$ cat config.mk
export PLATFORM = ihp-sg13g2
export DESIGN_NAME = fleet_placement_ctrl_flat
export DESIGN_NICKNAME = d
export VERILOG_FILES = /design/src/rtl/fleet_placement_ctrl_if.sv /design/src/rtl/fleet_placement_ctrl.sv /design/src/flat_wrapper.sv
export SDC_FILE = /design/constraint.sdc
export NUM_CORES = 1
export LEC_CHECK = 0
export ABC_CLOCK_PERIOD_IN_PS = 3000
export BUFFER_PORTS_ARGS = -buffer_cell sg13g2_buf_4
export CAP_MARGIN = 25
export CORE_MARGIN = 17
export CORE_UTILIZATION = 33
export CTS_BUF_LIST = sg13g2_buf_8
export DETAILED_ROUTE_END_ITERATION = 6
export SYNTH_ARGS = -nofsm -noshare
export SYNTH_HDL_FRONTEND = slang
export SYNTH_SLANG_ARGS = --single-unit
$ cat constraint.sdc
create_clock -name clk -period 3 [get_ports clk]
set_input_delay 0.15 -clock clk [delete_from_list [all_inputs] [get_ports clk]]
set_output_delay 0.15 -clock clk [all_outputs]
set_load 0.005 [all_outputs]
$ cat src/rtl/fleet_placement_ctrl_if.sv
// Placement bus between the fleet controller, the conflict validator and the board memory.
interface fleet_placement_ctrl_if #(
    parameter int COORD_W = 4
);
    logic               val_req;
    logic               val_ack;
    logic               val_conflict;
    logic               store_we;
    logic [COORD_W-1:0] x;
    logic [COORD_W-1:0] y;
    logic               dir;
    logic [2:0]         orient;
    logic [2:0]         piece_type;
    logic               player;

    modport master (
        output val_req, store_we, x, y, dir, orient, piece_type, player,
        input  val_ack, val_conflict
    );

    modport slave (
        input  val_req, store_we, x, y, dir, orient, piece_type, player,
        output val_ack, val_conflict
    );
endinterface

$ cat src/rtl/fleet_placement_ctrl.sv
// Fleet-placement controller: walks one or two players through placing every ship of the fleet.
// Optional validator timeout with val_err output: define FLEET_PLACE_VAL_TIMEOUT_EN.
module fleet_placement_ctrl #(
    parameter int                   COORD_W     = 4,
    parameter int                   BOARD_N     = 10,
    parameter int                   N_TYPES     = 5,
    parameter logic [3*N_TYPES-1:0] TYPE_COUNTS = 15'b001_001_010_010_101,
    parameter int                   ORIENT_N    = 5,
    parameter int                   VAL_TIMEOUT = 16
) (
    input  logic                   clk,
    input  logic                   reset,
    input  logic                   enable,
    input  logic                   enter_n,
    input  logic                   select_n,
    input  logic                   mode,
    fleet_placement_ctrl_if.master bus,
    output logic                   ready,
    output logic [5:0]             state_onehot
`ifdef FLEET_PLACE_VAL_TIMEOUT_EN
    ,
    output logic                   val_err
`endif
);

    localparam logic [2:0] IDLE   = 3'd0;
    localparam logic [2:0] DIR    = 3'd1;
    localparam logic [2:0] ORIENT = 3'd2;
    localparam logic [2:0] DEF_X  = 3'd3;
    localparam logic [2:0] DEF_Y  = 3'd4;
    localparam logic [2:0] CHECK  = 3'd5;
    localparam logic [2:0] STORE  = 3'd6;
    localparam logic [2:0] DONE   = 3'd7;

    logic [2:0]         state;
    logic [COORD_W-1:0] x_q;
    logic [COORD_W-1:0] y_q;
    logic               dir_q;
    logic [2:0]         orient_q;
    logic [2:0]         type_q;
    logic               player_q;
    logic [2:0]         count;
    logic               mode_q;

    logic [1:0] ent_sync;
    logic [1:0] sel_sync;
    logic       ent_prev;
    logic       sel_prev;
    logic       ent_ev;
    logic       sel_ev;
    logic [3:0] nt;
    logic [3:0] first_type;
    logic       to_hit;

    function automatic logic [2:0] type_count(input logic [2:0] t);
        return TYPE_COUNTS[3*int'(t) +: 3];
    endfunction

    // First type at or after 'from' with a non-zero count; N_TYPES means none left.
    function automatic logic [3:0] next_type(input logic [3:0] from);
        logic [3:0] r;
        r = 4'(N_TYPES);
        for (int i = N_TYPES - 1; i >= 0; i--) begin
            if (i >= int'(from) && TYPE_COUNTS[3*i +: 3] != 3'd0) r = 4'(i);
        end
        return r;
    endfunction

    assign nt         = next_type(4'(type_q) + 4'd1);
    assign first_type = next_type(4'd0);

    // NOTE: synchroniser flops reset to 1 (button released) so reset release cannot fake a press.
    always_ff @(posedge clk or negedge reset) begin
        if (!reset) begin
            ent_sync <= 2'b11;
            sel_sync <= 2'b11;
            ent_prev <= 1'b1;
            sel_prev <= 1'b1;
        end else begin
            ent_sync <= {ent_sync[0], enter_n};
            sel_sync <= {sel_sync[0], select_n};
            ent_prev <= ent_sync[1];
            sel_prev <= sel_sync[1];
        end
    end

    assign ent_ev = ent_prev & ~ent_sync[1];
    assign sel_ev = sel_prev & ~sel_sync[1];

`ifdef FLEET_PLACE_VAL_TIMEOUT_EN
    localparam int TO_W = $clog2(VAL_TIMEOUT + 1);
    logic [TO_W-1:0] to_cnt;

    assign to_hit = (to_cnt == TO_W'(VAL_TIMEOUT - 1));

    always_ff @(posedge clk or negedge reset) begin
        if (!reset) begin
            to_cnt  <= '0;
            val_err <= 1'b0;
        end else begin
            val_err <= (state == CHECK) && enable && !bus.val_ack && to_hit;
            if ((state == CHECK) && enable && !bus.val_ack && !to_hit) to_cnt <= to_cnt + 1'b1;
            else                                                       to_cnt <= '0;
        end
    end
`else
    assign to_hit = 1'b0;
`endif

    // NOTE: all state updates use non-blocking assignments so every branch sees pre-edge values.
    always_ff @(posedge clk or negedge reset) begin
        if (!reset) begin
            state    <= IDLE;
            x_q      <= '0;
            y_q      <= '0;
            dir_q    <= 1'b0;
            orient_q <= '0;
            type_q   <= '0;
            player_q <= 1'b0;
            count    <= '0;
            mode_q   <= 1'b0;
        end else if (!enable && state != DONE) begin
            state <= IDLE;
        end else begin
            case (state)
                IDLE: begin
                    mode_q <= mode;
                    state  <= DIR;
                end
                DIR: begin
                    if (ent_ev)      state <= ORIENT;
                    else if (sel_ev) dir_q <= ~dir_q;
                end
                ORIENT: begin
                    if (ent_ev)      state    <= DEF_X;
                    else if (sel_ev) orient_q <= (orient_q == 3'(ORIENT_N - 1)) ? 3'd0 : orient_q + 3'd1;
                end
                DEF_X: begin
                    if (ent_ev)      state <= DEF_Y;
                    else if (sel_ev) x_q   <= (x_q == COORD_W'(BOARD_N - 1)) ? '0 : x_q + 1'b1;
                end
                DEF_Y: begin
                    if (ent_ev)      state <= CHECK;
                    else if (sel_ev) y_q   <= (y_q == COORD_W'(BOARD_N - 1)) ? '0 : y_q + 1'b1;
                end
                CHECK: begin
                    if (bus.val_ack) state <= bus.val_conflict ? DEF_X : STORE;
                    else if (to_hit) state <= DEF_X;
                end
                STORE: begin
                    if (count + 3'd1 == type_count(type_q)) begin
                        count <= '0;
                        if (nt != 4'(N_TYPES)) begin
                            type_q <= nt[2:0];
                            state  <= DIR;
                        end else if (mode_q && !player_q) begin
                            player_q <= 1'b1;
                            type_q   <= first_type[2:0];
                            state    <= DIR;
                        end else begin
                            state <= DONE;
                        end
                    end else begin
                        count <= count + 3'd1;
                        state <= DIR;
                    end
                end
                DONE:    state <= DONE;
                default: state <= IDLE;
            endcase
        end
    end

    assign bus.val_req    = (state == CHECK);
    assign bus.store_we   = (state == STORE);
    assign bus.x          = x_q;
    assign bus.y          = y_q;
    assign bus.dir        = dir_q;
    assign bus.orient     = orient_q;
    assign bus.piece_type = type_q;
    assign bus.player     = player_q;
    assign ready          = (state == DONE);
    assign state_onehot   = {state == STORE, state == CHECK, state == DEF_Y,
                             state == DEF_X, state == ORIENT, state == DIR};

endmodule
$ cat src/flat_wrapper.sv
// flat-port wrapper written by rule: the top's interface ports become plain ports
module fleet_placement_ctrl_flat 
#(
    parameter int                   COORD_W     = 4,
    parameter int                   BOARD_N     = 10,
    parameter int                   N_TYPES     = 5,
    parameter logic [3*N_TYPES-1:0] TYPE_COUNTS = 15'b001_001_010_010_101,
    parameter int                   ORIENT_N    = 5,
    parameter int                   VAL_TIMEOUT = 16
)
  (clk, reset, enable, enter_n, select_n, mode, ready, state_onehot, bus_val_req, bus_store_we, bus_x, bus_y, bus_dir, bus_orient, bus_piece_type, bus_player, bus_val_ack, bus_val_conflict);
  fleet_placement_ctrl_if #(.COORD_W(COORD_W)) bus_i ();
  input  logic clk;
  input  logic reset;
  input  logic enable;
  input  logic enter_n;
  input  logic select_n;
  input  logic mode;
  output logic ready;
  output logic [5:0] state_onehot;
  output wire logic [$bits(bus_i.val_req)-1:0] bus_val_req;
  output wire logic [$bits(bus_i.store_we)-1:0] bus_store_we;
  output wire logic [$bits(bus_i.x)-1:0] bus_x;
  output wire logic [$bits(bus_i.y)-1:0] bus_y;
  output wire logic [$bits(bus_i.dir)-1:0] bus_dir;
  output wire logic [$bits(bus_i.orient)-1:0] bus_orient;
  output wire logic [$bits(bus_i.piece_type)-1:0] bus_piece_type;
  output wire logic [$bits(bus_i.player)-1:0] bus_player;
  input wire logic [$bits(bus_i.val_ack)-1:0] bus_val_ack;
  input wire logic [$bits(bus_i.val_conflict)-1:0] bus_val_conflict;
  assign bus_val_req = bus_i.val_req;
  assign bus_store_we = bus_i.store_we;
  assign bus_x = bus_i.x;
  assign bus_y = bus_i.y;
  assign bus_dir = bus_i.dir;
  assign bus_orient = bus_i.orient;
  assign bus_piece_type = bus_i.piece_type;
  assign bus_player = bus_i.player;
  assign bus_i.val_ack = bus_val_ack;
  assign bus_i.val_conflict = bus_val_conflict;
  fleet_placement_ctrl #(.COORD_W(COORD_W), .BOARD_N(BOARD_N), .N_TYPES(N_TYPES), .TYPE_COUNTS(TYPE_COUNTS), .ORIENT_N(ORIENT_N), .VAL_TIMEOUT(VAL_TIMEOUT)) u_core (.clk(clk), .reset(reset), .enable(enable), .enter_n(enter_n), .select_n(select_n), .mode(mode), .bus(bus_i), .ready(ready), .state_onehot(state_onehot));
endmodule
==> results of run 1 <==
-- layout make-up --
type                       instances  share of cell area, %
clock buffer                       9                   6.15
clock inverter                     3                  0.473
inverter                          14                   2.21
multi-input combinational        120                   34.7
sequential                        29                   41.1
timing repair buffer              41                   15.3
-- stage by stage --
step	cell area [µm²]	hold slack [ns]	utilization, %	total power, mW
after CTS	3450	0.0935	43.5	1.25
after floorplan	2780	0.184	-	0.801
after global placement	3220	0.185	40.7	0.906
final	3450	0.102	43.5	1.24
after detailed placement	3220	0.187	40.7	0.911
after global routing	3450	0.0887	43.5	1.30
-- logic make-up (layout without fill, tap and decap cells) --
kind of cell	Yosys count	after routing	synth area share (%)
and+or+nand+nor	69	69	22.3
AOI/OAI and AO/OA	42	42	15.9
DFF	29	29	51.1
buffers and inverters	22	67	5.81
xor gates and xnor gates	7	7	3.66
muxes	2	2	1.31
-- worst reg2reg max path: cells and delay by family (launching register included) --
kind	cells	stage delay, ns
buffers and inverters	1	0.21
flip-flops	1	0.22
AND/OR/NAND/NOR	3	0.49
AO/OA/AOI/OAI	2	0.33
-- final timing paths --
check / from / slack [ns] / endpoint
max in group asynchronous: reset / 2.23 / u_core.state[0]
setup reg to reg: u_core.state[0] / 1.63 / u_core.bus.x[1]
setup / recovery: u_core.state[0] / 1.63 / u_core.bus.x[1]
hold / removal: enter_n / 0.10 / u_core.ent_sync[0]
hold reg to reg: u_core.sel_sync[0] / 0.19 / u_core.sel_sync[1]
min in group asynchronous: reset / 0.20 / u_core.bus.orient[0]
-- metal layers --
metal   GRT usage [%]  share of wire, %  vias to the layer above
Metal4              0              0.25                        0
Metal2           11.9                54                      571
Metal5              0                 0                        -
Metal1              -                 -                      691
Metal3           7.69                46                        6
-- power by group --
group	switching (mW)	total, mW	internal (mW)
Combinational	0.118	0.249	0.131
Sequential	0.0481	0.657	0.608
Clock	0.114	0.337	0.222
Total	0.280	1.24	0.961
-- Yosys cell counts --
| cell | n |
|---|---|
| nor4_1 | 3 |
| or2_1 | 3 |
| dfrbpq_1 | 29 |
| a22oi_1 | 2 |
| nor2_1 | 9 |
| nor4_2 | 1 |
| and3_1 | 3 |
| buf_2 | 2 |
| buf_8 | 1 |
| nand2_1 | 19 |
| or4_1 | 1 |
| and2_1 | 1 |
| or3_1 | 1 |
| inv_1 | 14 |
| nand4_1 | 1 |
| a21oi_1 | 7 |
| nand3_1 | 5 |
| buf_1 | 4 |
| buf_4 | 1 |
| nor2b_1 | 9 |
| nand2b_1 | 8 |
| a21o_1 | 11 |
| nor3_1 | 4 |
| a221oi_1 | 3 |
| xnor2_1 | 7 |
| o21ai_1 | 19 |
| nand3b_1 | 1 |
| mux2_1 | 2 |
-- state kept, by name, summed over array words and instances (netlist names) --
signal / count
u_core.sel_sync: 2
u_core.bus.y: 4
u_core.ent_sync: 2
u_core.mode_q: 1
u_core.bus.player: 1
u_core.state: 3
u_core.bus.dir: 1
u_core.sel_prev: 1
u_core.count: 3
u_core.bus.piece_type: 3
u_core.bus.x: 4
u_core.bus.orient: 3
u_core.ent_prev: 1
==> flow_summary.toml, run 1 <==
[run_status]
status = "complete, no violations"

[sta]
timing.setup.tns_ns = 0
rsz0062_at_grt = "no"
slew_headroom_pct = 87.9
setup_slack_ns = 1.63
period_needed_ns = 1.37
tightest_slew_ns = 0.304
fmax_mhz = 729
final_hold_viol_count = 0
fanout_violations = 0
setup_viol = 0
fin_crit_sh_pct = 45.8
clock_skew_ns = 0.00258
slew_violations = 0

[setup_path]
critPathArrivalTime_ns = 1.42
reg2reg_depth = 6
critPathBufInv = 1
crit_top_cell = "nand3_1"
crit_path_max_incr_delay_ns = 0.24
cp-start-kind = "flop"
cp_slowest_cell = "a221oi_1"
cp_max_fo = 8
end_kind = "flop"
path_cells = "nand3_1, a221oi_1, buf_1, nand3_1, nor3_1, a21o_1"
crit_family = "simple AND/OR/NAND/NOR gates"
crit_required_ns = 3.05
crit_cells = 6
criticalPathCategory = "flop to flop"

[grt]
grt_pass1_wl_mm = 8.21
grt_max_degree = 9
first_global_vias = 1318
grt.overflow.total = 0
grtUsageTotal_pct = 4.77
antenna_found_initial = 0

[detailed_routing]
viasPerCell = 5.87
metal2_length_mm = 2.76
drt-initial-drc-count = 79
routed_wl_mm = 5.13
routedWlPerCell_um = 23.8
num_vias = 1268
dr_wl_metal3_mm = 2.36
dr.pass1.iters = 4
drtAntennaViolNets = 0
wl_metal4_um = 13
drc = 0

[run]
cap_viol_max_count = 0

[hold_path]
worstHoldPathType = "input port to flop"
holdPathStages = 2

[clock_tree]
hold_buffers = 0
clkSinkCount = 29
cts_inserted_buffers = 9
clock_latency_ns = 0.17
tritoncts = "done"
htree_levels = 3
cts_root_buffer = "buf_8"
clk_pin_slew_worst_paths_ns = 0.02
cts_setup_buffers = 0
cts_buffer_depth = 2
cts_resized = 0

[final_layout]
areaGrowthSynthToFinish_pct = 24.2
fillCellCount = 495
drive_gt1_share_pct = 19.4
final_cell_mix = "buf_4 (32), dfrbpq_1 (29), o21ai_1 (19), nand2_1 (19), inv_1 (17)"
final_common_cell = "buf_4"
layout.area.seq_um2 = 1420
fin_cells = 216
antenna_cells = 0
multi_input_area_um2 = 1200
nNetsFinal = 223

[die]
die_w_um = 126
initial_core_util_pct = 35.1
num_rows = 23
taps = 0
fp.dieH_um = 126
pin_count = 33
dieArea_um2 = 15800
core_area_um2 = 7930

[place]
hpwl_mm = 3.97
io_buffer_count = 32
dp_cells = 204
place_congestion = 0.486
dp_slack_ns = 1.63

[synth]
avgSynthCellArea_um2 = 16.3
synth_area_leader_cell = "dfrbpq_1"
synth_top_area_share_pct = 51.1
yosys_warnings = 1
netlist_instances = 171
ys_seq_area_share_pct = 51.1
syn-cell-area_um2 = 2780
synth_cell_types = 28
synth.area.top_cells = "dfrbpq_1 (51%), o21ai_1 (6.2%), a21o_1 (5.0%)"
syn_nets = 179
ys_ff_latch = 29

[power]
pwr_density_cell_nw_per_um2 = 360
ir_drop_uv = 2070
p_leak_nw = 300
Power figures use the tool's default switching activity.
==> run 2, diff against run 1 <==
--- a/config.mk
+++ b/config.mk
@@ -5,7 +5,7 @@
 export SDC_FILE = /design/constraint.sdc
 export NUM_CORES = 1
 export LEC_CHECK = 0
-export ABC_CLOCK_PERIOD_IN_PS = 3000
+export ABC_CLOCK_PERIOD_IN_PS = 1200
 export BUFFER_PORTS_ARGS = -buffer_cell sg13g2_buf_4
 export CAP_MARGIN = 25
 export CORE_MARGIN = 17
==> constraint.sdc (replaced) <==
create_clock -name clk -period 1.2 [get_ports clk]
set_input_delay 0.06 -clock clk [delete_from_list [all_inputs] [get_ports clk]]
set_output_delay 0.06 -clock clk [all_outputs]
set_load 0.005 [all_outputs]
==> flow_summary.toml, run 2 (same netlist as run 1, synthesis figures left out) <==
[run_status]
status = "complete, no violations"

[grt]
antenna_found_initial = 0
grtUsageTotal_pct = 4.92
grt_pass1_wl_mm = 8.35
first_global_vias = 1414
grt_max_degree = 9
grt.overflow.total = 0

[clock_tree]
hold_buffers = 0
clock_latency_ns = 0.17
tritoncts = "done"
htree_levels = 3
cts_buffer_depth = 2
cts_inserted_buffers = 9
clkSinkCount = 29
clk_pin_slew_worst_paths_ns = 0.03
cts_root_buffer = "buf_8"

[setup_path]
reg2reg_from = "u_core.bus.piece_type[0]"
crit_top_cell = "o21ai_1"
reg2reg_depth = 6
cp-start-kind = "flop"
end_kind = "flop"
r2r_end = "u_core.state[2]"
criticalPathCategory = "flop to flop"
crit_required_ns = 1.25
cp_max_fo = 6
crit_path_max_incr_delay_ns = 0.22
cp-startpoint = "u_core.bus.piece_type[0]"
critPathArrivalTime_ns = 1.20
cp_slowest_cell = "dfrbpq_1"
r2r_slack_ns = 0.05
path_cells = "xnor2_1, a221oi_1, o21ai_1, buf_2, o21ai_1, a21o_1"

[sta]
final_hold_viol_count = 0
rsz0062_at_grt = "yes"
setup_slack_ns = 0.0514
tightest_slew_ns = 0.244
fanout_violations = 0
slew_violations = 0
fmax_mhz = 871
slew_headroom_pct = 90.3
clock_skew_ns = 0.00277
period_needed_ns = 1.15
fin_crit_sh_pct = 95.7
setup_viol = 0

[detailed_routing]
num_vias = 1364
drt-initial-drc-count = 78
routed_wl_mm = 5.22
drc = 0
viasPerCell = 5.98
routedWlPerCell_um = 22.9
dr.pass1.iters = 4
drtAntennaViolNets = 0

[place]
io_buffer_count = 32
dp_slack_ns = 0.0418
dp_cells = 211
place_congestion = 0.477
hpwl_mm = 3.91

[hold_path]
worstHoldPathType = "input port to flop"
holdPathStages = 2
min_to = "u_core.ent_sync[0]"
holdCritStartpoint = "enter_n"

[die]
die_w_um = 126
initial_core_util_pct = 35.1
core_area_um2 = 7930
fp.dieH_um = 126
pin_count = 33
taps = 0
num_rows = 23
dieArea_um2 = 15800

[final_layout]
nNetsFinal = 235
final_cell_mix = "buf_4 (32), dfrbpq_1 (26), o21ai_1 (19), nand2_1 (19), buf_1 (18)"
final_common_cell = "buf_4"
antenna_cells = 0
fillCellCount = 481
fin_cells = 228
drive_gt1_share_pct = 21.5
areaGrowthSynthToFinish_pct = 28.0

[power]
pwr_density_cell_nw_per_um2 = 876
ir_drop_uv = 8650
p_leak_nw = 295
power.total_mw = 3.12

[run]
cap_viol_max_count = 0
[run 2: cell count changes in the layout (fill, tap and decap cells not counted), sizes merged]
cell	before	now
buf	50	62
[run 2: worst max-delay path: cells and delay by family, from the launching register on]
kind                   cells  cell delay (ns)
buffers and inverters      1             0.12
AO/OA/AOI/OAI              4             0.57
flip-flops                 1             0.22
XOR/XNOR                   1             0.13
[run 2: report_power, final]
group,internal [mW],total [mW],switching (mW)
sequential,1.53,1.64,0.117
combinational,0.337,0.639,0.302
clock,0.556,0.836,0.280
total,2.42,3.12,0.699
[run 2: area by class of cell]
cell class | count | area [µm²] | share of cell area, %
flip-flops and latches | 29 | 1430 | 40.1
multi-input cells | 120 | 1200 | 33.9
repair buffers | 53 | 622 | 17.5
clock buffers | 9 | 212 | 5.97
inverters | 14 | 76.2 | 2.14
clock inverters | 3 | 16.3 | 0.459
[run 2: worst max path at each step]
stage                     slack, ns                        to
final                          0.05           u_core.state[2]
after global routing          -0.05           u_core.state[2]
after CTS                      0.04           u_core.state[1]
after detailed placement       0.04           u_core.bus.y[1]
after global placement         0.07  u_core.bus.piece_type[0]
after floorplan                0.13  u_core.bus.piece_type[0]
[run 2: layer usage]
metal   track usage [%]  wire, µm  vias up
Metal2             11.9      2720      637
Metal3             8.21      2470       12
Metal1                -         -      715
Metal4                0        29        0
Metal5                0         0        -
[run 2: what timing repair did]
action                                  4_1_cts  5_1_grt
endpoints found under the setup margin        0       12
setup buffers                                 0        5
gates resized for setup                       0        6
[run 2: stage by stage]
step	instance area [µm²]	hold WS, ns	utilization [%]	TNS (ns)
finish	3560	0.0137	44.9	0
global route	3560	0.000647	44.9	-0.129
CTS	3500	0.00452	44.2	0
detailed placement	3270	0.184	41.3	0
global placement	3270	0.181	41.3	0
floorplan	2780	0.111	-	0
